[config.mk]
export PLATFORM = ihp-sg13g2
export DESIGN_NAME = uart_transmitter_flat
export DESIGN_NICKNAME = d
export VERILOG_FILES = /design/src/rtl/uart_transmitter_if.sv /design/src/rtl/uart_transmitter.sv /design/src/flat_wrapper.sv
export SDC_FILE = /design/constraint.sdc
export NUM_CORES = 1
export LEC_CHECK = 0
export BUFFER_PORTS_ARGS = -buffer_cell sg13g2_buf_2
export CELL_PAD_IN_SITES_DETAIL_PLACEMENT = 0
export CELL_PAD_IN_SITES_GLOBAL_PLACEMENT = 1
export CORE_ASPECT_RATIO = 2
export CORE_MARGIN = 22
export CORE_UTILIZATION = 52
export CTS_BUF_LIST = sg13g2_buf_8
export CTS_CLUSTER_DIAMETER = 200
export DETAILED_ROUTE_END_ITERATION = 10
export GPL_ROUTABILITY_DRIVEN = 0
export PLACE_DENSITY_LB_ADDON = 0.1
export RECOVER_POWER = 50
export SYNTH_ARGS = -nofsm -noshare
export SYNTH_HDL_FRONTEND = slang
export SYNTH_SLANG_ARGS = --single-unit
[constraint.sdc]
create_clock -name clock_144mhz -period 1.24 [get_ports clock_144mhz]
set_input_delay 0.248 -clock clock_144mhz [delete_from_list [all_inputs] [get_ports clock_144mhz]]
set_output_delay 0.248 -clock clock_144mhz [all_outputs]
set_load 0.01 [all_outputs]
[src/rtl/uart_transmitter_if.sv]
// Byte write handshake into the UART transmitter FIFO.
interface uart_transmitter_if;
   logic [7:0] data;
   logic       data_valid;
   logic       data_ready;

   modport master (
      output data,
      output data_valid,
      input  data_ready
   );

   modport slave (
      input  data,
      input  data_valid,
      output data_ready
   );
endinterface

[src/rtl/uart_transmitter.sv]
// Buffered 8N1 UART transmitter: valid/ready byte FIFO feeding an LSB-first serialiser.
module uart_transmitter #(
   parameter int unsigned CLOCKS_PER_BIT = 1250,
   parameter int unsigned FIFO_DEPTH     = 4,
   parameter int unsigned STOP_BITS      = 1
) (
   input  logic                        clock_144mhz,
   input  logic                        reset,
   uart_transmitter_if.slave           in_if,
   output logic                        uart_tx,
   output logic                        busy,
   output logic [$clog2(FIFO_DEPTH):0] fifo_count
);
   localparam int unsigned PtrW = $clog2(FIFO_DEPTH);
   localparam int unsigned CntW = $clog2(CLOCKS_PER_BIT);
   localparam logic [CntW-1:0] BaudMax = CntW'(CLOCKS_PER_BIT - 1);
   localparam logic [PtrW:0]   Full    = (PtrW + 1)'(FIFO_DEPTH);
   localparam logic [2:0]      StopLast = 3'(STOP_BITS - 1);

   typedef enum logic [1:0] {StIdle, StStart, StData, StStop} state_e;

   state_e          state_q;
   logic [CntW-1:0] baud_q;
   logic [2:0]      bit_idx_q;
   logic [7:0]      shift_q;
   logic            tx_q;
   logic            busy_q, busy_d;

   logic [7:0]      mem_q [FIFO_DEPTH];
   logic [PtrW-1:0] wr_ptr_q, rd_ptr_q;
   logic [PtrW:0]   count_q, count_d;

   logic push, pop, baud_wrap, stop_done;

   // Ready depends on registered count only, never on data_valid.
   assign in_if.data_ready = (count_q != Full);

   // Handshake, pop and next-count decode.
   always_comb begin
      baud_wrap = (baud_q == BaudMax);
      stop_done = (state_q == StStop) && baud_wrap && (bit_idx_q == StopLast);
      push      = in_if.data_valid && in_if.data_ready;
      pop       = (count_q != '0) && ((state_q == StIdle) || stop_done);
      count_d   = count_q;
      if (push && !pop) begin
         count_d = count_q + 1'b1;
      end else if (!push && pop) begin
         count_d = count_q - 1'b1;
      end
      // Next state is non-idle unless we are leaving STOP/IDLE without a pop.
      busy_d = ((state_q != StIdle) && !stop_done) || pop || (count_d != '0);
   end

   // FIFO storage; contents are don't-care until written, so no reset.
   always_ff @(posedge clock_144mhz) begin
      if (push) begin
         mem_q[wr_ptr_q] <= in_if.data;
      end
   end

   // FIFO pointers and occupancy.
   always_ff @(posedge clock_144mhz or posedge reset) begin
      if (reset) begin
         wr_ptr_q <= '0;
         rd_ptr_q <= '0;
         count_q  <= '0;
      end else begin
         if (push) wr_ptr_q <= wr_ptr_q + 1'b1;
         if (pop)  rd_ptr_q <= rd_ptr_q + 1'b1;
         count_q <= count_d;
      end
   end

   // Registered busy flag, reflecting state and occupancy after this edge.
   always_ff @(posedge clock_144mhz or posedge reset) begin
      if (reset) begin
         busy_q <= 1'b0;
      end else begin
         busy_q <= busy_d;
      end
   end

   // Frame FSM; tx_q is loaded with the line level of the state being entered.
   always_ff @(posedge clock_144mhz or posedge reset) begin
      if (reset) begin
         state_q   <= StIdle;
         baud_q    <= '0;
         bit_idx_q <= '0;
         shift_q   <= '0;
         tx_q      <= 1'b1;
      end else begin
         unique case (state_q)
            StIdle: begin
               tx_q <= 1'b1;
               if (pop) begin
                  shift_q <= mem_q[rd_ptr_q];
                  baud_q  <= '0;
                  tx_q    <= 1'b0;
                  state_q <= StStart;
               end
            end
            StStart: begin
               if (baud_wrap) begin
                  baud_q    <= '0;
                  bit_idx_q <= '0;
                  tx_q      <= shift_q[0];
                  state_q   <= StData;
               end else begin
                  baud_q <= baud_q + 1'b1;
               end
            end
            StData: begin
               if (baud_wrap) begin
                  baud_q    <= '0;
                  shift_q   <= {1'b0, shift_q[7:1]};
                  bit_idx_q <= bit_idx_q + 1'b1;
                  if (bit_idx_q == 3'd7) begin
                     tx_q    <= 1'b1;
                     state_q <= StStop;
                  end else begin
                     tx_q <= shift_q[1];
                  end
               end else begin
                  baud_q <= baud_q + 1'b1;
               end
            end
            StStop: begin
               if (baud_wrap) begin
                  baud_q <= '0;
                  if (bit_idx_q == StopLast) begin
                     bit_idx_q <= '0;
                     if (pop) begin
                        shift_q <= mem_q[rd_ptr_q];
                        tx_q    <= 1'b0;
                        state_q <= StStart;
                     end else begin
                        tx_q    <= 1'b1;
                        state_q <= StIdle;
                     end
                  end else begin
                     // Counts stop bits when STOP_BITS is 2.
                     bit_idx_q <= bit_idx_q + 1'b1;
                  end
               end else begin
                  baud_q <= baud_q + 1'b1;
               end
            end
         endcase
      end
   end

   assign uart_tx    = tx_q;
   assign busy       = busy_q;
   assign fifo_count = count_q;
endmodule

[src/flat_wrapper.sv]
// flat-port wrapper written by rule: the top's interface ports become plain ports
module uart_transmitter_flat 
#(
   parameter int unsigned CLOCKS_PER_BIT = 1250,
   parameter int unsigned FIFO_DEPTH     = 4,
   parameter int unsigned STOP_BITS      = 1
)
  (clock_144mhz, reset, uart_tx, busy, fifo_count, in_if_data, in_if_data_valid, in_if_data_ready);
  uart_transmitter_if in_if_i ();
  input  logic clock_144mhz;
  input  logic reset;
  output logic uart_tx;
  output logic busy;
  output logic [$clog2(FIFO_DEPTH):0] fifo_count;
  input wire logic [$bits(in_if_i.data)-1:0] in_if_data;
  input wire logic [$bits(in_if_i.data_valid)-1:0] in_if_data_valid;
  output wire logic [$bits(in_if_i.data_ready)-1:0] in_if_data_ready;
  assign in_if_i.data = in_if_data;
  assign in_if_i.data_valid = in_if_data_valid;
  assign in_if_data_ready = in_if_i.data_ready;
  uart_transmitter #(.CLOCKS_PER_BIT(CLOCKS_PER_BIT), .FIFO_DEPTH(FIFO_DEPTH), .STOP_BITS(STOP_BITS)) u_core (.clock_144mhz(clock_144mhz), .reset(reset), .in_if(in_if_i), .uart_tx(uart_tx), .busy(busy), .fifo_count(fifo_count));
endmodule
[Word-level counts from Yosys, hierarchy flattened]
Memories as Yosys holds them, arrays and structs flattened.
Index checks and enable logic that the tools add are counted.
Cells by class
  $add $sub $neg: 6
  equal/unequal tests: 12
  mux-type cells: 32
  reduce and logical (&&, ||, !) cells: 25
Operators with widths (count)
  2-to-1 mux 8 bit: 4
  case mux 8 bit (3 select lines): 1
  2-to-1 mux 11 bit: 2
  case mux 11 bit (2 select lines): 1
  2-to-1 mux 3 bit: 6
  2-to-1 mux 2 bit: 6
  AND reduction 4 bit: 3
  nonzero test 3 bit: 4
  adder 11 x 1 -> 11 bit (second input constant): 1
  equality test 11 bit (second input constant): 1
  inequality test 2 x 1 -> 1 bit (second input constant): 5
  2-to-1 mux 1 bit: 9
  case mux 3 bit (3 select lines): 1
  case mux 2 bit (4 select lines): 1
  logical AND 1 bit: 7
  adder 3 x 1 -> 3 bit (second input constant): 2
  AND reduction 6 bit: 1
  adder 2 x 1 -> 2 bit (second input constant): 2
  equality test 2 bit (second input constant): 2
  case mux 1 bit (4 select lines): 1
  equality test 3 bit (second input constant): 1
  logical NOT 1 bit: 3
  logical NOT 3 bit: 1
  logical OR 1 bit: 3
  other kinds (7): 7
Word-level totals
  register bits after elaboration: 33
  memory bits (writable): 32
  bits of input ports: 11
  output and inout port bits: 6
  logic and storage cells: 85
  memories: 1
Memories
  u_core.mem_q: words 4, width 8, rd ports 1, clocked after memory_dff 0, write ports 1, line uart_transmitter.sv:29  | logic [7:0] mem_q [FIFO_DEPTH];

[Longest topological paths before layout]
Gate-level depths: netlist of the first run.
  depth after elaboration: 10
  mapped depth: 6
  gate-level depth less buffers: 5

[Worst setup path before layout of the first run]
OpenSTA, ideal clock, no wires.
  path type: reg-to-reg
  start point: reg u_core.baud_q[0]
  end point: reg u_core.shift_q[7]
  setup time: 0.122 ns
  arrival time: 1.015 ns
  data required time: 1.118 ns
  slack: 0.103 ns
  cell stages (with the launch flop): 6
  buffers on the path: 0
  clock period less this slack: 1.137 ns
  path through: dfrbpq_1 nor2b_2 and4_2 a21oi_2 nor2_2 mux2_1
On the way
  cells in the longest elaborated chain, start to end: 9
  elaborated cells on any way between the ends: 12
  those cells by class: eq/ne: 3; mux: 4; reduce/logical: 5
Ends and longest elaborated chain
  start, declared: line uart_transmitter.sv:23  | logic [CntW-1:0] baud_q;
  start signal, assigned: line uart_transmitter.sv:109  | baud_q <= baud_q + 1'b1;
  start signal, assigned: line uart_transmitter.sv:124  | baud_q <= baud_q + 1'b1;
  start signal, assigned: line uart_transmitter.sv:145  | baud_q <= baud_q + 1'b1;
  equality test 11 bit *: line uart_transmitter.sv:40  | baud_wrap = (baud_q == BaudMax);
  logical AND 1 bit (2 in series): line uart_transmitter.sv:41  | stop_done = (state_q == StStop) && baud_wrap && (bit_idx_q == StopLast);
  logical OR 1 bit: line uart_transmitter.sv:43  | pop = (count_q != '0) && ((state_q == StIdle) || stop_done);
  logical AND 1 bit: line uart_transmitter.sv:43
  2-to-1 mux 8 bit (3 in series)
  case mux 8 bit (3 select lines)
  end signal, assigned: line uart_transmitter.sv:96  | shift_q <= mem_q[rd_ptr_q];
  end signal, assigned: line uart_transmitter.sv:115  | shift_q <= {1'b0, shift_q[7:1]};
  end signal, assigned: line uart_transmitter.sv:133  | shift_q <= mem_q[rd_ptr_q];
  end, declared: line uart_transmitter.sv:25  | logic [7:0] shift_q;
Mark *: on every way between the ends. The rest lies on a longest branch, timed or not. The select of a mux whose other input is x is not followed.
A chain may end at the register's enable or synchronous reset.

[Worst setup path after layout of the first run]
  start point: reg u_core.baud_q[1]
  end point: reg u_core.baud_q[9]
On the way
  cells in the longest elaborated chain, start to end: 6
  elaborated cells on any way between the ends: 9
  those cells by class: add/sub: 1; eq/ne: 2; mux: 2; reduce/logical: 4
Ends and longest elaborated chain
  parallel branches: the longest is 6 deep, another holds adder 11 x 1 -> 11 bit
Several ways; the timed one is not identified.

==> impl_metrics.ini, run 1 <==
[run_status]
status = complete, but fails checks
violations = fanout limit

[setup_path]
regToRegEndpoint = u_core.baud_q[9]
rrSetupSlack_ns = 0.08
cp_max_fo = 5
cp_slowest_stage_delay_ns = 0.23
reg2regPathDepth = 6
path_cells = nand4_1 > nor3_1 > buf_1 > a21oi_1 > o21ai_1 > o21ai_1
endpoint = u_core.baud_q[9]
startpoint = u_core.baud_q[1]
worst_ep_arrival_time_ns = 1.27
r2r_start = u_core.baud_q[1]
worst-setup-path-type = reg -> reg
cpMaxStageDelayCell = dfrbpq_1
cp.required_ns = 1.34
crit_buf_inv = 1
cpLargestDelayFamily = simple AND/OR/NAND/NOR gates
cpMostUsedCell = o21ai_1
cp-end-kind = register
startpoint_type = register
path_depth = 6

[route]
drt_iter0_drc = 209
wire_per_inst_um = 24.7
vias = 2475
wl_metal3_um = 3270
wl_metal2_um = 6420
routed-wl-metal4_um = 333
drt_first_pass_iters = 4
viasPerCell = 6.10
drt_wl_total_um = 10000
antenna_left = 0
route.detailed.drc = 0

[timing]
hold_slack_ns = 0.234
slew_headroom = 0.907
hold_viol = 0
fin_crit_sh = 0.937
tightest_slew_ns = 0.232
drv_slew = 0
fin_crit_ns = 1.16
skew_ns = 0.00401
setup_viol = 0
drv_fanout = 1
rsz0062_at_grt = no
layout_setup_ws_ns = 0.0781
clock.fmax_ghz = 0.861

[logic_synthesis]
synth_area_mm2 = 0.00589
synth_warnings = 1
ys_ff_latch = 65
ys_seq_area_frac = 0.541
synth.distinct_cells = 36
synth_area_per_cell_um2 = 19.9
syn_inst = 296
synth-compound-area-share = 0.0909
yosys.area_share.simple = 0.143
synthMuxAreaShare = 0.166
synth_comb_area_leader = multiplexers
synth-xor-area-share = 0.0173

[power]
p_per_area_mw_per_mm2 = 1140
total_power_mw = 8.01
power_leakage_nw = 291
peakVddDrop_uv = 13100

[clocking]
cts_root_buf = buf_8
h-tree-depth = 4
path_clk_slew_ns = 0.03
postCtsHoldBufs = 0
clockBufferDepth = 2
cts_buffers = 17
clk_latency_ns = 0.23
cts_tree = built
cts.sinks = 65

[hold_path]
min_path_type = in -> reg

[floorplanning]
tap_cells = 0
core_area_mm2 = 0.0110
start_util = 0.533
die_area_mm2 = 0.0232
die_width_um = 119
die_height_um = 194
num_rows = 39
io_pins = 17

[finish]
multiInputGateArea_mm2 = 0.00248
num-fill-cells = 555
fin_cells = 406
n_antenna_cell = 0
layout_commonest_cell = dfrbpq_1
nets = 404
final_cell_mix = dfrbpq_1 (62), inv_1 (37), buf_1 (36)
drive_gt1_frac = 0.143
seq_area_mm2 = 0.00319
syn_to_final_growth_pct = 19.2
fin_area_mm2 = 0.00702

[placement]
pre_cts_ws_ns = -0.0141
placedCellCount = 368
dpl_cell_area_mm2 = 0.00651
io_buffers = 16
hpwlAfterDp_um = 7720

[global_routing]
grt.total_usage = 0.0653
grt_max_degree = 17
grt_pass1_vias = 2448
grt_pass1_wl_um = 16200
grt_overflow = 0
antenna_found_initial = 0

[flow_run]
max-cap-violations = 0
==> per-stage QoR <==
stage	TNS, ns	utilization
floorplan	0	-
global placement	0	0.590
detailed placement	-0.0141	0.590
CTS	0	0.634
global route	0	0.636
finish	0	0.636
==> how the worst min path moves through the flow <==
stage	start	end	cells after the start
6_report	in_if_data[7]	u_core.mem_q[3][7]	2
5_1_grt	in_if_data[6]	u_core.mem_q[1][6]	2
4_1_cts	in_if_data[7]	u_core.mem_q[3][7]	2
3_5_place_dp	u_core.rd_ptr_q[1]	u_core.rd_ptr_q[1]	1
3_3_place_gp	u_core.rd_ptr_q[1]	u_core.rd_ptr_q[1]	1
2_1_floorplan	u_core.shift_q[0]	u_core.shift_q[0]	2
==> repair_timing <==
item / CTS / global route
endpoints found under the setup margin: 3 / 15
gates cloned: 0 / 0
setup buffers: 1 / 5
resized for setup: 1 / 8
pin swaps: 1 / 4
==> sequential cells by signal, indices dropped and copies added (netlist names) <==
name	count
u_core.fifo_count	3
u_core.uart_tx	1
u_core.shift_q	8
u_core.wr_ptr_q	2
u_core.rd_ptr_q	2
u_core.bit_idx_q	3
u_core.state_q	2
u_core.mem_q	32
u_core.baud_q	11
u_core.busy	1
==> cell families (layout without fill, tap and decap cells) <==
logic type,count (synthesis),in the layout
buf+inv,35,114
xor+xnor,7,7
flops,65,65
compound gates,51,51
mux,45,45
other cells,1,32
simple gates,92,92
==> metal layers <==
| layer | vias to the layer above | global-route usage | share of wire |
|---|---|---|---|
| Metal5 | - | 0 | 0 |
| Metal4 | 0 | 0.00240 | 0.033 |
| Metal3 | 54 | 0.0758 | 0.33 |
| Metal2 | 1125 | 0.197 | 0.64 |
| Metal1 | 1296 | - | - |
==> area by class of cell <==
cell class / instances / area share
clock buffers: 17 / 0.0572
flip-flops and latches: 65 / 0.455
inverters: 23 / 0.0181
tie cells: 32 / 0.0331
repair buffers: 59 / 0.0714
clock inverters: 15 / 0.0116
multi-input cells: 195 / 0.354
==> cells in the mapped netlist, drive strengths merged <==
cell type	instances	share of area
tiehi	1	0.0012
nand3b	2	0.0043
or3	3	0.0065
nor4	6	0.011
mux4	8	0.052
xor2	3	0.0074
dfrbpq	65	0.54
and3	2	0.0043
nand2	16	0.020
and2	6	0.0092
nor3	7	0.012
xnor2	4	0.0099
nor2b	4	0.0068
nand2b	2	0.0031
nand3	10	0.015
a22oi	2	0.0037
and4	2	0.0052
a21o	4	0.0086
inv	23	0.022
o21ai	26	0.040
nor2	24	0.031
nand4	5	0.0092
or2	3	0.0046
a221oi	8	0.020
buf	12	0.018
a21oi	11	0.019
mux2	37	0.11
==> where the power goes <==
part / switching (mW) / internal, mW / total [mW]
registers: 0.347 / 4.03 / 4.37
clock network: 0.619 / 1.03 / 1.65
logic: 0.850 / 1.14 / 1.99
No activity file was read; power rests on OpenSTA's default activity.
==> inputs of run 2 (changes only) <==
Settings changed: CORE_UTILIZATION 52 to 47.
Clock period 1.24 ns to 0.9 ns, I/O delays scaled along.
==> run 2 against run 1 <==
The flow finishes with violations (fanout limit, setup timing). Utilization increased by 0.93 points. Maximum frequency increased by 5.0%. Flip-flop and latch count unchanged. Design area increased by 12%. Clock skew increased by 0.0011 ns. Wire length increased by 14%. Sequential power increased by 39%. First-iteration DRC count decreased by 9.6%. Via count increased by 9.5%. Clock power increased by 38%. Setup slack got worse by 0.28 ns. Global-route usage increased by 0.077 points. Largest cell class unchanged.
==> impl_metrics.ini, run 2 (synthesized netlist as in run 1, its figures left out) <==
[timing]
setup_viol = 61
fin_crit_sh = 1.23
drv_slew = 0
hold_viol = 0
drv_fanout = 1
slew_headroom = 0.899
rsz0062_at_grt = yes
layout_setup_ws_ns = -0.207
clock.fmax_ghz = 0.904
setup_tns_ns = -7.32
skew_ns = 0.00512
fin_crit_ns = 1.11
tightest_slew_ns = 0.253

[route]
drt_iter0_drc = 189
drt_wl_total_um = 11400
antenna_left = 0
viasPerCell = 5.93
route.detailed.drc = 0
drt_first_pass_iters = 4
vias = 2709
wire_per_inst_um = 25.0

[setup_path]
cp_max_fo = 7
startpoint_type = register
worst-setup-path-type = reg -> reg
reg2regPathDepth = 6
r2r_start = u_core.baud_q[0]
cp.required_ns = 0.98
regToRegEndpoint = u_core.shift_q[2]
worst_ep_arrival_time_ns = 1.18
rrSetupSlack_ns = -0.21
cp_slowest_stage_delay_ns = 0.20
cp-end-kind = register
cpMaxStageDelayCell = dfrbpq_2
path_cells = nor2b_2 > nand4_1 > buf_4 > o21ai_1 > nor2_2 > a221oi_1

[clocking]
clockBufferDepth = 2
path_clk_slew_ns = 0.03
cts_root_buf = buf_8
cts_tree = built
cts.sinks = 65
h-tree-depth = 4
cts_buffers = 17
clk_latency_ns = 0.23

[placement]
io_buffers = 16
pre_cts_ws_ns = -0.246
hpwlAfterDp_um = 8580

[power]
total_power_mw = 11.7
power_leakage_nw = 321
switching_share = 0.232
combPwrFrac = 0.289
p_clk_frac = 0.194
p_per_area_mw_per_mm2 = 1490
peakVddDrop_uv = 15100
switching_power_mw = 2.72
p_seq_frac = 0.518
intPower_mw = 9.02

[finish]
syn_to_final_growth_pct = 33.7
n_antenna_cell = 0
largest_registers = u_core.mem_q x32, u_core.baud_q x11, u_core.shift_q x8
largest_reg_flops = 32
layout_commonest_cell = dfrbpq_1
nets = 455
drive_gt1_frac = 0.287
regMostFlops = u_core.mem_q
final_cell_mix = dfrbpq_1 (56), buf_1 (53), inv_1 (37)

[floorplanning]
tap_cells = 0
num_rows = 41
core_area_mm2 = 0.0122
io_pins = 17
start_util = 0.482
die_width_um = 123
die_height_um = 202
die_area_mm2 = 0.0249

[global_routing]
grt_pass1_wl_um = 17900
grt.total_usage = 0.0661
grt_overflow = 0
grt_max_degree = 17
antenna_found_initial = 0
grt_pass1_vias = 2722

[hold_path]
whs_endpoint = u_core.mem_q[2][2]
worst_hold_startpoint = in_if_data[2]
holdPathStages = 2
min_path_type = in -> reg

[run_status]
status = complete, but fails checks
violations = fanout limit, setup timing

[flow_run]
max-cap-violations = 0
## run 2: changes by cell type in the layout (fill, tap and decap cells not counted), sizes merged
cell and change:
buf +51
## run 2: how the worst max path moves through the flow
stage | from | end | slack, ns | depth (start not counted)
finish | u_core.baud_q[0] | u_core.shift_q[2] | -0.21 | 6
global placement | u_core.baud_q[6] | u_core.baud_q[9] | -0.22 | 8
detailed placement | u_core.state_q[0] | u_core.shift_q[2] | -0.25 | 7
global route | u_core.state_q[0] | u_core.fifo_count[2] | -0.27 | 7
CTS | u_core.baud_q[0] | u_core.fifo_count[1] | -0.22 | 6
floorplan | u_core.baud_q[10] | u_core.shift_q[7] | -0.20 | 5
## run 2: worst max-delay path: cells and delay by family, from the launching register on
kind                   cells  cell delay (ns)
flip-flops                 1             0.20
AO/OA/AOI/OAI              2             0.30
buffers and inverters      1             0.11
AND/OR/NAND/NOR            3             0.36
## run 2: final cells by class
class                           count  area (um2)
Clock buffer                       17         401
Clock inverter                     15        81.6
Fill cell                         630        4330
Inverter                           23         127
Multi-Input combinational cell    195        2650
Sequential cell                    65        3200
Tie cell                           32         232
Timing Repair Buffer              110        1170
## run 2: power by group through the flow
| stage | Sequential (mW) | Combinational [mW] | Clock, mW |
|---|---|---|---|
| finish | 6.08 | 3.39 | 2.28 |
| global route | 6.19 | 3.68 | 2.43 |
| CTS | 6.09 | 3.32 | 2.32 |
| detailed placement | 6.10 | 3.06 | 0 |
| global placement | 6.07 | 3.00 | 0 |
| floorplan | 5.97 | 2.10 | 0 |
## run 2: stage by stage
| stage | hold slack [ns] | instances | util | area (um2) |
|---|---|---|---|---|
| final | 0.166 | 457 | 0.645 | 7870 |
| after global routing | 0.149 | 457 | 0.645 | 7870 |
| after CTS | 0.150 | 454 | 0.636 | 7760 |
| after detailed placement | 0.294 | 412 | 0.568 | 6920 |
| after global placement | 0.291 | 412 | 0.568 | 6920 |
| after floorplan | 0.278 | 327 | - | 6170 |
## run 2: routing by layer
metal   up-vias  track usage  wire (um)
Metal1     1399            -          -
Metal2     1225        0.210       7330
Metal3       83       0.0716       3420
Metal4        2      0.00169        676
Metal5        -            0         15
## run 2: what timing repair did
action | CTS | global route
endpoints found under the setup margin | 65 | 67
setup buffers | 11 | 6
cloned | 0 | 0
pin swaps | 34 | 25
gates resized for setup | 51 | 17
hold buffers | 0 | 0
